`config.mk`:
```
export PLATFORM = ihp-sg13g2
export DESIGN_NAME = snake_dir_queue
export DESIGN_NICKNAME = d
export VERILOG_FILES = /design/src/rtl/snake_pkg.sv /design/src/rtl/dir_fifo.sv /design/src/rtl/snake_dir_queue.sv
export SDC_FILE = /design/constraint.sdc
export NUM_CORES = 1
export LEC_CHECK = 0
export BUFFER_PORTS_ARGS = -buffer_cell sg13g2_buf_2
export CELL_PAD_IN_SITES_DETAIL_PLACEMENT = 0
export CELL_PAD_IN_SITES_GLOBAL_PLACEMENT = 1
export CORE_MARGIN = 20
export CORE_UTILIZATION = 48
export CTS_BUF_LIST = sg13g2_buf_2 sg13g2_buf_4 sg13g2_buf_8
export CTS_CLUSTER_SIZE = 7
export DETAILED_ROUTE_END_ITERATION = 7
export PLACE_DENSITY_LB_ADDON = 0.25
export RECOVER_POWER = 100
export SLEW_MARGIN = 20
export SYNTH_ARGS = -nofsm -noshare
export SYNTH_HDL_FRONTEND = slang
export SYNTH_SLANG_ARGS = --single-unit
```
`constraint.sdc`:
```
create_clock -name CLK_50M -period 1.28 [get_ports CLK_50M]
set_input_delay 0.192 -clock CLK_50M [delete_from_list [all_inputs] [get_ports CLK_50M]]
set_output_delay 0.192 -clock CLK_50M [all_outputs]
set_load 0.01 [all_outputs]
```
`src/rtl/snake_pkg.sv`:
```
// Shared snake-game types: direction encoding and helpers.
package snake_pkg;

  typedef enum logic [1:0] {
    DIR_UP    = 2'd0,
    DIR_DOWN  = 2'd1,
    DIR_LEFT  = 2'd2,
    DIR_RIGHT = 2'd3
  } dir_t;

  // Opposite pairs differ only in bit 0 (UP/DOWN, LEFT/RIGHT).
  function automatic dir_t opposite_dir(dir_t d);
    return dir_t'({d[1], ~d[0]});
  endfunction

endpackage

```
`src/rtl/dir_fifo.sv`:
```
// Small synchronous FIFO of directions with head and tail peek outputs.
module dir_fifo
  import snake_pkg::*;
#(
  parameter int unsigned DEPTH = 4
) (
  input  logic                         clk,
  input  logic                         rst,
  input  logic                         push,
  input  logic                         pop,
  input  dir_t                         din,
  output dir_t                         head,
  output dir_t                         tail,
  output logic                         full,
  output logic                         empty,
  output logic [$clog2(DEPTH+1)-1:0]   level
);

  localparam int unsigned PtrW = $clog2(DEPTH);
  localparam int unsigned LvlW = $clog2(DEPTH+1);

  dir_t            mem_q [DEPTH];
  logic [PtrW-1:0] wr_ptr_q, rd_ptr_q, tail_ptr;
  logic [LvlW-1:0] level_q;
  logic            do_push, do_pop;

  assign full     = (level_q == LvlW'(DEPTH));
  assign empty    = (level_q == '0);
  assign do_pop   = pop & ~empty;
  // A pop in the same cycle frees a slot, so a full queue can still accept.
  assign do_push  = push & (~full | do_pop);
  assign tail_ptr = wr_ptr_q - PtrW'(1);
  assign head     = mem_q[rd_ptr_q];
  assign tail     = mem_q[tail_ptr];
  assign level    = level_q;

  // Storage write; contents are don't-care while the level says empty.
  always_ff @(posedge clk) begin
    if (do_push) begin
      mem_q[wr_ptr_q] <= din;
    end
  end

  // Pointers and level counter.
  always_ff @(posedge clk) begin
    if (rst) begin
      wr_ptr_q <= '0;
      rd_ptr_q <= '0;
      level_q  <= '0;
    end else begin
      if (do_push) wr_ptr_q <= wr_ptr_q + PtrW'(1);
      if (do_pop)  rd_ptr_q <= rd_ptr_q + PtrW'(1);
      unique case ({do_push, do_pop})
        2'b10:   level_q <= level_q + LvlW'(1);
        2'b01:   level_q <= level_q - LvlW'(1);
        default: level_q <= level_q;
      endcase
    end
  end

endmodule

```
`src/rtl/snake_dir_queue.sv`:
```
// Turns key-press pulses into the snake direction, one queued command per game step.
module snake_dir_queue
  import snake_pkg::*;
#(
  parameter int unsigned DEPTH         = 4,
  parameter bit          ALLOW_REVERSE = 1'b0
) (
  input  logic                       CLK_50M,
  input  logic                       RST,
  input  logic                       left_key_press,
  input  logic                       right_key_press,
  input  logic                       up_key_press,
  input  logic                       down_key_press,
  input  logic                       move_tick,
  output logic [1:0]                 dir,
  output logic                       dir_changed,
  output logic [$clog2(DEPTH+1)-1:0] queue_level,
  output logic                       overflow
);

  dir_t cmd, ref_dir, fifo_head, fifo_tail, dir_q;
  logic cmd_valid, accept, pop, fifo_full, fifo_empty;
  logic dir_changed_q, overflow_q;

  // Press encoder: up > down > left > right, lower presses discarded.
  always_comb begin
    cmd_valid = 1'b1;
    cmd       = DIR_UP;
    if (up_key_press)         cmd = DIR_UP;
    else if (down_key_press)  cmd = DIR_DOWN;
    else if (left_key_press)  cmd = DIR_LEFT;
    else if (right_key_press) cmd = DIR_RIGHT;
    else                      cmd_valid = 1'b0;
  end

  // Filter against the last direction that will be in effect: queue tail, else current dir.
  always_comb begin
    ref_dir = fifo_empty ? dir_q : fifo_tail;
    accept  = cmd_valid && (cmd != ref_dir) &&
              (ALLOW_REVERSE || (cmd != opposite_dir(ref_dir)));
  end

  // Pop only from a non-empty queue; a same-cycle push is not bypassed.
  assign pop = move_tick & ~fifo_empty;

  dir_fifo #(
    .DEPTH (DEPTH)
  ) u_fifo (
    .clk   (CLK_50M),
    .rst   (RST),
    .push  (accept),
    .pop   (pop),
    .din   (cmd),
    .head  (fifo_head),
    .tail  (fifo_tail),
    .full  (fifo_full),
    .empty (fifo_empty),
    .level (queue_level)
  );

  // Direction register and output pulse registers.
  always_ff @(posedge CLK_50M) begin
    if (RST) begin
      dir_q         <= DIR_RIGHT;
      dir_changed_q <= 1'b0;
      overflow_q    <= 1'b0;
    end else begin
      if (pop) dir_q <= fifo_head;
      dir_changed_q <= pop;
      overflow_q    <= accept & fifo_full & ~pop;
    end
  end

  assign dir         = dir_q;
  assign dir_changed = dir_changed_q;
  assign overflow    = overflow_q;

endmodule

```
; After elaboration in Yosys (flattened, before gate mapping)
; Memories as Yosys holds them, arrays and structs flattened. A register that Yosys moved wholly into a read port is not among the register bits.
; Index checks and enable logic that the tools add are counted.
[classes]
eq_ne = 5
mux = 12
n_bitwise = 10
n_addsub = 5
reduce_logical = 4
[op_table]
columns = cell, count
row1 = 2-bit two-way mux, 5
row2 = 1-bit two-way mux, 6
row3 = 3-bit one-hot mux with 2 select lines, 1
row4 = 1-bit bitwise AND, 5
row5 = "2-bit by 1-bit adder with 2-bit output, second input constant", 2
row6 = 2-bit != test, 2
row7 = 1-bit NOT, 4
row8 = "3-bit by 1-bit adder with 3-bit output, second input constant", 1
row9 = "3-bit equality test, second input constant", 1
row10 = 3-bit logical NOT, 1
row11 = "3-bit by 1-bit subtractor with 3-bit output, second input constant", 1
row12 = "2-bit by 1-bit equality test with 1-bit output, second input constant", 1
row13 = "2-bit equality test, second input constant", 1
row14 = 1-bit logical AND, 2
row15 = 2-bit nonzero test, 1
row16 = "2-bit by 1-bit subtractor with 2-bit output, second input constant", 1
row17 = 1-bit OR, 1
[word_totals]
output_inout_bits = 7
ram_bits = 8
elab_cells = 42
ff_bits = 9
mem_count = 1
input_bits = 7
[memory_table]
columns = name, words, width, rd, rd_ports_with_merged_regs, write_ports, line_no
row1 = u_fifo.mem_q, 4, 2, 2, 1, 1, dir_fifo.sv:22  ; dir_t mem_q [DEPTH];

; Logic depth before layout (Yosys ltp)
; Gate-level depths: netlist of run 1.
[depth]
word_depth = 10
ltp_mapped = 6
ltp_nobuf = 5

; Hierarchy
; A second synthesis of run 1 with hierarchy kept.
[unflattened]
hier_cells = 102
area_unflattened_um2 = 2044.8
[by_module_without_submodules]
columns = mod, cells_each, seq_area_each_um2, area_per_inst_um2, n_inst
row1 = dir_fifo, 78, 832.8, 1636.6, 1
row2 = snake_dir_queue, 24, 196.0, 408.2, 1

; Least setup slack after synthesis of run 1
; No wires, ideal clock.
[synth_timing]
path_kind = reg-to-reg
start = register u_fifo.level_q[0], in the netlist u_fifo.level[0]
end = memory u_fifo.mem_q[0][1] in the netlist's numbering
slack_ps = 147
synth_period_minus_slack_ps = 1133
required_time_ps = 1158
path_stages_with_launch = 7
n_path_buf = 1
setup_ps = 122
arrival_ps = 1011
cell_sequence = dfrbpq_1 > or3_1 > buf_2 > a21oi_1 > a22oi_1 > a21oi_1 > mux2_1
[synth_via]
elab_chain_cells = 8
word_cells_on_any_way = 16
classes_between = eq/ne (3) / mux (3) / bitwise (7) / reduce/logical (3)
[synth_rtl]
columns = element, line_no
row1 = "start, declared", dir_fifo.sv:24  ; logic [LvlW-1:0] level_q;
row2 = "start signal, assigned", dir_fifo.sv:54  ; 2'b10: level_q <= level_q + LvlW'(1);
row3 = "start signal, assigned", dir_fifo.sv:55  ; 2'b01: level_q <= level_q - LvlW'(1);
row4 = "start signal, assigned", dir_fifo.sv:56  ; default: level_q <= level_q;
row5 = 3-bit logical NOT, dir_fifo.sv:28  ; assign empty = (level_q == '0);
row6 = 2-bit two-way mux or 1-bit NOT (tied branches), "snake_dir_queue.sv:38, dir_fifo.sv:29, snake_dir_queue.sv:44"
row7 = "2-bit != test, or another cell as far along", snake_dir_queue.sv:39  ; accept = cmd_valid && (cmd != ref_dir) &&
row8 = "1-bit logical AND, or another cell as far along", snake_dir_queue.sv:39
row9 = 1-bit logical AND or 1-bit OR (tied branches), "snake_dir_queue.sv:39, dir_fifo.sv:31"
row10 = 1-bit bitwise AND *, dir_fifo.sv:31  ; assign do_push = push & (~full | do_pop);
row11 = 1-bit two-way mux *, dir_fifo.sv:39  ; if (do_push) begin
row12 = 1-bit two-way mux (not written as such) *, dir_fifo.sv:40  ; mem_q[wr_ptr_q] <= din;
row13 = "end, declared", dir_fifo.sv:22
; Every way passes the cells marked *; elsewhere a longest branch is shown, timed or not.

; Worst setup path in the final report of run 1
[layout_timing]
start = register u_fifo.wr_ptr_q[0]
end = register u_fifo.level_q[0], in the netlist u_fifo.level[0]
[layout_via]
elab_chain_cells = 9
word_cells_on_any_way = 13
classes_between = add/sub (1) / eq/ne (4) / mux (2) / bitwise (2) / reduce/logical (3) / memory (1)
[layout_rtl]
columns = element, line_no
row1 = "start, declared", dir_fifo.sv:23  ; logic [PtrW-1:0] wr_ptr_q, rd_ptr_q, tail_ptr;
row2 = "start signal, assigned", dir_fifo.sv:51  ; if (do_push) wr_ptr_q <= wr_ptr_q + PtrW'(1);
row3 = 2-bit by 1-bit subtractor with 2-bit output *, dir_fifo.sv:32  ; assign tail_ptr = wr_ptr_q - PtrW'(1);
row4 = memory read 4 x 2 bit *, n/a
row5 = 2-bit two-way mux *, snake_dir_queue.sv:38  ; ref_dir = fifo_empty ? dir_q : fifo_tail;
row6 = 2-bit != test or 1-bit NOT (tied branches), "snake_dir_queue.sv:39, snake_pkg.sv:13"
row7 = 1-bit logical AND or 2-bit != test (tied branches), "snake_dir_queue.sv:39, snake_dir_queue.sv:40"
row8 = 1-bit logical AND *, snake_dir_queue.sv:39
row9 = 1-bit bitwise AND *, dir_fifo.sv:31
row10 = 2-bit by 1-bit equality test with 1-bit output or 2-bit equality test (tied branches), dir_fifo.sv:53  ; unique case ({do_push, do_pop})
row11 = 3-bit one-hot mux with 2 select lines or 2-bit nonzero test (tied branches), n/a
; Marks and branches as above.
; A chain may end at the register's enable or synchronous reset.

==> flow_summary.toml, run 1 <==
[sta]
drv_fanout = 0
setup_viol = 0
hold_slack_ps = 234
slew_violations = 0
fin_crit_ps = 1220
clock.fmax_mhz = 820
hold_viol_final = 0
clock-skew-final_ps = 11.6
timing.final.crit_share_pct = 95.3
rsz0062_at_grt = "no"
slew_headroom_pct = 90.0
fin_ws_ps = 60.6
worst_pin_slew_ps = 250

[die]
die_h_um = 108
taps = 0
num_rows = 17
io_pins = 14
die_w_um = 108
die_area_mm2 = 0.0117
initial_core_util_pct = 51.3
core_mm2 = 0.00435

[cells_and_area]
fin_nets = 194
postLayoutCellArea_mm2 = 0.00261
drive_gt1_share_pct = 13.4
nFillCells = 252
num_antenna_cells = 0
final_core_util_pct = 60.0
instances_no_fill = 186
multi_input_area_mm2 = 0.00116
area_growth_syn_to_layout_pct = 16.9
regArea_um2 = 938

[global_route]
grt_use_total_pct = 5.18
grt_max_degree = 7
grt.overflow.total = 0
grt_pass1_wl_mm = 6.91
grt_antenna_before_repair = 0
grt_pass1_vias = 1097

[clock_network]
numCtsBuffers = 5
htreeDepth = 2
cts_tree = "done"
cts_hold_buffers = 0
clkSinkCount = 19
clk_pin_slew_ps = 70
root_buffer = "buf_2"
clkLatencyLatePin_ps = 190
cts.path.max_buffers = 2

[synthesis]
synth_area_leaders = "dfrbpq_1 42%, mux2_1 9.8%, mux4_1 6.8%"
ys_seq_area_share_pct = 41.7
yosysMostFrequentCell = "dfrbpq_1"
synth_top_area_share_pct = 41.7
synth-main-ff-cell = "dfrbpq_1"
synthTopCellsByCount = "19 x dfrbpq_1, 14 x nand2_1, 13 x nor2_1"
yosys_warnings = 1
avgSynthCellArea_um2 = 16.4
synth_top_area_cell = "dfrbpq_1"
netlist_area_mm2 = 0.00223
synthCells = 136
synthDistinctLibCells = 29
synth_seq_cells = 19

[pwr]
power_density_mw_per_mm2 = 906
p_leak_nw = 117
vdd_drop_max_mv = 6.79

[worst_setup_path]
critPathKind = "flop to flop"
cp-startpoint = "u_fifo.wr_ptr_q[0]"
crit_arrival_ps = 1290
end_kind = "flop"
cp_max_fo = 6
r2r_start = "u_fifo.wr_ptr_q[0]"
rrSetupSlack_ps = 60
startpoint_type = "flop"
cp.required_ps = 1350

[outcome]
status = "complete, no violations"

[routing]
first_pass_iters = 4
drtIter0Drc = 119
num_vias = 1118
drc_errors = 0
via_per_inst = 6.01
antenna_left = 0
wl_per_cell_um = 22.9
wl_mm = 4.26

[worst_hold_path]
min-delay-start = "RST"
hold_path.class = "primary input to flop"

[place]
hpwl_mm = 3.35
dp_cells = 177
gp_congestion = 0.502
dpl_cell_area_mm2 = 0.00252
dp_slack_ps = -1.56
io_buffers = 13

[run]
cap_violations = 0
layout make-up:
class	count	share of cell area [%]
clock buffer	5	1.74
timing repair buffer	32	9.60
clock inverter	1	0.209
sequential	19	36.0
inverter	12	2.57
multi-input combinational	98	44.6
tie	19	5.29
cell usage in the layout (no fill, tap or decap), types with 2 or more instances in the layout:
cell,instances
nand3_1,8
or3_1,3
and4_1,3
nand4_1,3
o21ai_1,4
a21oi_1,8
buf_1,22
mux4_1,4
dfrbpq_1,15
and3_1,2
a221oi_1,3
a21oi_2,2
nand2b_1,3
a22oi_1,2
xor2_1,2
and2_1,2
nor3_1,3
nor2_1,12
inv_1,12
nor2b_1,3
nand2_1,13
tiehi,19
buf_2,15
mux2_1,12
dfrbpq_2,4
worst max-delay path, stage by stage, from the launching register on:
cell and delay, ps:
dfrbpq_2 240, buf_1 120, mux4_1 150, nor3_1 80
nor3_1 220, or3_1 140, and4_1 150
power by group:
| group | internal (mW) | switching (mW) |
|---|---|---|
| sequential | 1.08 | 0.143 |
| combinational | 0.489 | 0.443 |
| clock | 0.0801 | 0.130 |
sequential cells by signal (all words and copies together) (netlist names):
signal	cells
u_fifo.mem_q	8
u_fifo.level	3
u_fifo.rd_ptr_q	2
dir_changed	1
dir	2
u_fifo.wr_ptr_q	2
overflow	1
per-layer routing:
metal / GRT usage (%) / vias up / wire length, µm
Metal2: 14.1 / 517 / 2470
Metal3: 7.53 / 18 / 1740
Metal1: - / 583 / -
Metal5: 0 / - / 0
Metal4: 0 / 0 / 49
stage by stage:
stage | TNS (ps) | total power [mW]
after floorplan | 0 | 1.98
after global placement | 0 | 2.09
after detailed placement | -1.56 | 2.11
after CTS | -95.7 | 2.33
after global routing | 0 | 2.51
final | 0 | 2.36
cell families after synthesis:
kind of cell / Yosys count / synth area share (%)
xor+xnor: 2 / 1.30
buf+inv: 18 / 6.59
other cells: 1 / 0.325
compound gates: 19 / 8.61
mux: 16 / 16.6
flops: 19 / 41.7
simple gates: 61 / 24.9
path summary, 6_finish.rpt:
path                            cells past startpoint               to
worst min register to register                      2           dir[0]
worst max-delay path                                6  u_fifo.level[0]
worst max register to register                      6  u_fifo.level[0]
worst min-delay path                                3         overflow
repair_timing:
action	in CTS	in global routing
pin swaps	1	2
setup buffers	1	2
gates cloned	0	0
setup endpoints to repair	5	13
resized for setup	0	8
Power figures use the tool's default switching activity.
==> run 2: changes to the inputs <==
--- a/config.mk
+++ b/config.mk
@@ -9,7 +9,7 @@
 export CELL_PAD_IN_SITES_DETAIL_PLACEMENT = 0
 export CELL_PAD_IN_SITES_GLOBAL_PLACEMENT = 1
 export CORE_MARGIN = 20
-export CORE_UTILIZATION = 48
+export CORE_UTILIZATION = 52
 export CTS_BUF_LIST = sg13g2_buf_2 sg13g2_buf_4 sg13g2_buf_8
 export CTS_CLUSTER_SIZE = 7
 export DETAILED_ROUTE_END_ITERATION = 7
==> constraint.sdc (replaced) <==
create_clock -name CLK_50M -period 1.52 [get_ports CLK_50M]
set_input_delay 0.228 -clock CLK_50M [delete_from_list [all_inputs] [get_ports CLK_50M]]
set_output_delay 0.228 -clock CLK_50M [all_outputs]
set_load 0.01 [all_outputs]
==> run 2 against run 1 <==
Against the previous run: first-iteration DRC count decreased by 43%; flip-flop and latch count unchanged; total power decreased by 19%; maximum frequency decreased by 11%; utilization increased by 3.0 points; worst setup slack improved by 91 ps; sequential power decreased by 16%; clock skew decreased by 2.7 ps; hold slack got worse by 79 ps; critical endpoint is now u_fifo.wr_ptr_q[1].
==> flow_summary.toml, run 2 (synthesis gave the netlist of run 1 again) <==
[sta]
timing.final.crit_share_pct = 90.0
rsz0062_at_grt = "no"
worst_pin_slew_ps = 281
hold_viol_final = 0
slew_violations = 0
tns_ps = 0
clock.fmax_mhz = 731
drv_fanout = 0
fin_crit_ps = 1370
setup_viol = 0
hold_slack_ps = 156
clock-skew-final_ps = 8.95
slew_headroom_pct = 88.8

[routing]
num_vias = 1066
wl_mm = 3.96
drc_errors = 0
drtIter0Drc = 68
first_pass_iters = 4
via_per_inst = 6.13
antenna_left = 0
wl_per_cell_um = 22.7

[clock_network]
clkSinkCount = 19
root_buffer = "buf_2"
clk_pin_slew_ps = 60
cts.path.max_buffers = 2
post_cts_resized = 0
cts_setup_buffers = 0
numCtsBuffers = 5
clkLatencyLatePin_ps = 200
cts_hold_buffers = 0
cts_tree = "done"
htreeDepth = 2

[cells_and_area]
nFillCells = 226
area_growth_syn_to_layout_pct = 11.5
final_cell_mix = "19 x dfrbpq_1, 19 x tiehi, 14 x nand2_1, 14 x buf_1"
instances_no_fill = 174
fin_nets = 182
largest_reg_flops = 8
regArea_um2 = 931
regMostFlops = "u_fifo.mem_q"
num_antenna_cells = 0
multi_input_area_mm2 = 0.00115
postLayoutCellArea_mm2 = 0.00249
drive_gt1_share_pct = 6.90

[place]
io_buffers = 13
dpl_cell_area_mm2 = 0.00245
gp_congestion = 0.460
dp_cells = 168
hpwl_mm = 3.15

[worst_setup_path]
cp_max_fo = 7
cp.required_ps = 1610
crit_arrival_ps = 1450
crit_end = "u_fifo.wr_ptr_q[1]"
cp-startpoint = "u_fifo.wr_ptr_q[0]"
startpoint_type = "flop"
rrSetupSlack_ps = 150
end_kind = "flop"
critPathKind = "flop to flop"
worstRegToRegCells = 5
r2r_start = "u_fifo.wr_ptr_q[0]"
r2r_end = "u_fifo.wr_ptr_q[1]"

[die]
die_w_um = 106
num_rows = 16
die_area_mm2 = 0.0111
initial_core_util_pct = 56.5
die_h_um = 106
core_mm2 = 0.00395
io_pins = 14
taps = 0

[worst_hold_path]
hold_path.class = "primary input to flop"
min_path_cells = 2

[global_route]
grt_pass1_vias = 1066
grt_use_metal2_pct = 13.0
grt_util_metal4_pct = 0
grt_antenna_before_repair = 0
busiest_layer = "Metal2"
grtUsagemetal3_pct = 8.80
grt_max_degree = 9
grt_use_total_pct = 5.31
grt_pass1_wl_mm = 6.42
grt.overflow.total = 0

[pwr]
p_leak_nw = 96.6
vdd_drop_max_mv = 4.71
power_density_mw_per_mm2 = 767

[outcome]
status = "complete, no violations"

[run]
cap_violations = 0
==> run 2: worst max-delay path, cell delays in order, from the launching register on <==
cell and delay, ps:
dfrbpq_1 260, inv_1 150, mux4_1 280, a221oi_1 260, and4_1 220, or3_1 90
==> run 2: layout make-up <==
| class | count | share of cell area [%] |
|---|---|---|
| multi-input combinational | 98 | 46.1 |
| sequential | 19 | 37.4 |
| timing repair buffer | 20 | 6.27 |
| tie | 19 | 5.54 |
| inverter | 12 | 2.63 |
| clock buffer | 5 | 1.82 |
| clock inverter | 1 | 0.219 |
==> run 2: power by group <==
group | switching (mW) | total, mW | internal (mW)
logic | 0.334 | 0.700 | 0.366
clock network | 0.110 | 0.177 | 0.0674
registers | 0.126 | 1.03 | 0.905
total | 0.571 | 1.91 | 1.34
==> run 2: routing by layer <==
metal / share of wire [%] / routed length, µm
Metal3: 47 / 1840
Metal2: 51 / 2030
Metal4: 2.0 / 80
Metal5: 0 / 0
==> run 2: stage by stage <==
step                utilization, %  total power [mW]  worst slack (ps)
floorplan                        -              1.67               377
global placement              62.1              1.73               207
detailed placement            62.1              1.75               191
CTS                           63.4              1.92               200
global route                  63.0              2.02              70.3
finish                        63.0              1.91               152
==> run 2: how the worst min path moves through the flow <==
stage	endpoint	startpoint
global placement	u_fifo.mem_q[3][0]	u_fifo.mem_q[3][0]
floorplan	u_fifo.mem_q[1][0]	u_fifo.mem_q[1][0]
finish	dir_changed	RST
global route	dir_changed	RST
CTS	dir_changed	RST
detailed placement	u_fifo.mem_q[3][0]	u_fifo.mem_q[3][0]
==> run 3: changes to the inputs <==
--- a/config.mk
+++ b/config.mk
@@ -8,7 +8,7 @@
 export BUFFER_PORTS_ARGS = -buffer_cell sg13g2_buf_2
 export CELL_PAD_IN_SITES_DETAIL_PLACEMENT = 0
 export CELL_PAD_IN_SITES_GLOBAL_PLACEMENT = 1
-export CORE_MARGIN = 20
+export CORE_MARGIN = 35
 export CORE_UTILIZATION = 52
 export CTS_BUF_LIST = sg13g2_buf_2 sg13g2_buf_4 sg13g2_buf_8
 export CTS_CLUSTER_SIZE = 7
==> run 3 against run 2 <==
Against the previous run: maximum frequency grew 1.6%; via count shrank 1.5%; first-iteration DRC count shrank 47%; largest power group unchanged; sequential power is essentially flat; critical endpoint is now u_fifo.mem_q[2][0]; routed wire length grew 3.7%; flip-flop and latch count is the same; clock-buffer cell count is the same; non-clock buffer count shrank 1; sequential share of layout area grew 0.082 points; critical path type unchanged.
==> flow_summary.toml, run 3 (synthesis gave the netlist of run 1 again) <==
[cells_and_area]
postLayoutCellArea_mm2 = 0.00248
area_growth_syn_to_layout_pct = 11.2
regMostFlops = "u_fifo.mem_q"
largest_reg_flops = 8
drive_gt1_share_pct = 6.94
final_cell_mix = "19 x dfrbpq_1, 19 x tiehi, 14 x nand2_1"
num_antenna_cells = 0
fin_nets = 181

[routing]
drtIter0Drc = 36
first_pass_iters = 4
wl_per_cell_um = 23.7
via_per_inst = 6.07
antenna_left = 0
drc_errors = 0
num_vias = 1050
wl_mm = 4.10

[global_route]
grt.overflow.total = 0
grt_antenna_before_repair = 0
grt_max_degree = 9
grt_pass1_vias = 1109
grt_pass1_wl_mm = 6.57
grt_use_total_pct = 3.19

[clock_network]
cts.path.max_buffers = 2
htreeDepth = 2
cts_setup_buffers = 0
root_buffer = "buf_2"
post_cts_resized = 0
clkLatencyLatePin_ps = 190
numCtsBuffers = 5
cts_tree = "done"
clk_pin_slew_ps = 60
cts_hold_buffers = 0
clkSinkCount = 19

[sta]
rsz0062_at_grt = "no"
clock.fmax_mhz = 742
setup_viol = 0
slew_headroom_pct = 89.1
clock-skew-final_ps = 8.92
tns_ps = 0
drv_fanout = 0
hold_viol_final = 0
worst_pin_slew_ps = 273
slew_violations = 0
timing.final.crit_share_pct = 88.6
fin_crit_ps = 1350

[pwr]
vdd_drop_max_mv = 9.16
power_density_mw_per_mm2 = 763
p_leak_nw = 97.3

[die]
initial_core_util_pct = 56.5
core_mm2 = 0.00395
taps = 0
num_rows = 16
io_pins = 14
die_w_um = 136
die_area_mm2 = 0.0184
die_h_um = 136

[worst_setup_path]
worstRegToRegCells = 5
r2r_end = "u_fifo.mem_q[2][0]"
cp.required_ps = 1600
critPathKind = "flop to flop"
startpoint_type = "flop"
crit_arrival_ps = 1430
r2r_start = "u_fifo.level[2]"
cp_max_fo = 8
rrSetupSlack_ps = 170
end_kind = "flop"

[run]
cap_violations = 0

[worst_hold_path]
hold_path.class = "primary input to flop"
min_path_cells = 2
min-delay-start = "RST"
whs_endpoint = "dir_changed"

[place]
gp_congestion = 0.490
dpl_cell_area_mm2 = 0.00244
io_buffers = 13
hpwl_mm = 3.36

[outcome]
status = "complete, no violations"
[run 3: cell types whose count changed in the layout (fill, tap and decap cells not counted), sizes merged]
cell,delta
buf,-1
[run 3: metrics by stage]
stage / util, % / setup WS, ps / instances / power (mW) / hold slack, ps
2_1_floorplan: - / 377 / 154 / 1.67 / 299
5_1_grt: 62.9 / 98.9 / 173 / 2.00 / 146
3_5_place_dp: 61.9 / 160 / 167 / 1.73 / 310
4_1_cts: 63.2 / 212 / 173 / 1.91 / 157
3_3_place_gp: 61.9 / 171 / 167 / 1.73 / 308
6_report: 62.9 / 173 / 173 / 1.89 / 166
[run 3: layer usage]
layer	vias to the layer above	wire length (µm)	track usage (%)
Metal5	-	0	0
Metal4	0	108	0.0248
Metal3	23	1840	5.22
Metal2	473	2160	7.79
Metal1	554	-	-
[run 3: power breakdown]
group	total, mW	switching (mW)	internal, mW
sequential	1.03	0.123	0.904
clock	0.178	0.110	0.0675
combinational	0.689	0.330	0.359
total	1.89	0.563	1.33
[run 3: area by class of cell]
cell class | count | area, µm²
fillers | 228 | 1470
multi-input cells | 98 | 1150
flip-flops and latches | 19 | 931
repair buffers | 19 | 149
tie cells | 19 | 138
inverters | 12 | 67.1
clock buffers | 5 | 45.4
clock inverters | 1 | 5.44
[run 3: worst max-delay path by stage]
stage | from | end | slack, ps
final | u_fifo.level[2] | u_fifo.mem_q[2][0] | 170
after global routing | u_fifo.level[2] | u_fifo.mem_q[2][0] | 100
after CTS | u_fifo.level[2] | u_fifo.mem_q[2][0] | 210
after detailed placement | down_key_press | u_fifo.wr_ptr_q[1] | 160
after global placement | down_key_press | u_fifo.mem_q[2][0] | 170
after floorplan | down_key_press | u_fifo.wr_ptr_q[1] | 380
[run 3: worst max-delay path, cell delays in order (launching register included)]
cell and delay, ps:
dfrbpq_1 270, nand2_1 120, a221oi_1 240, a22oi_1 210, a21oi_1 190, mux2_1 200
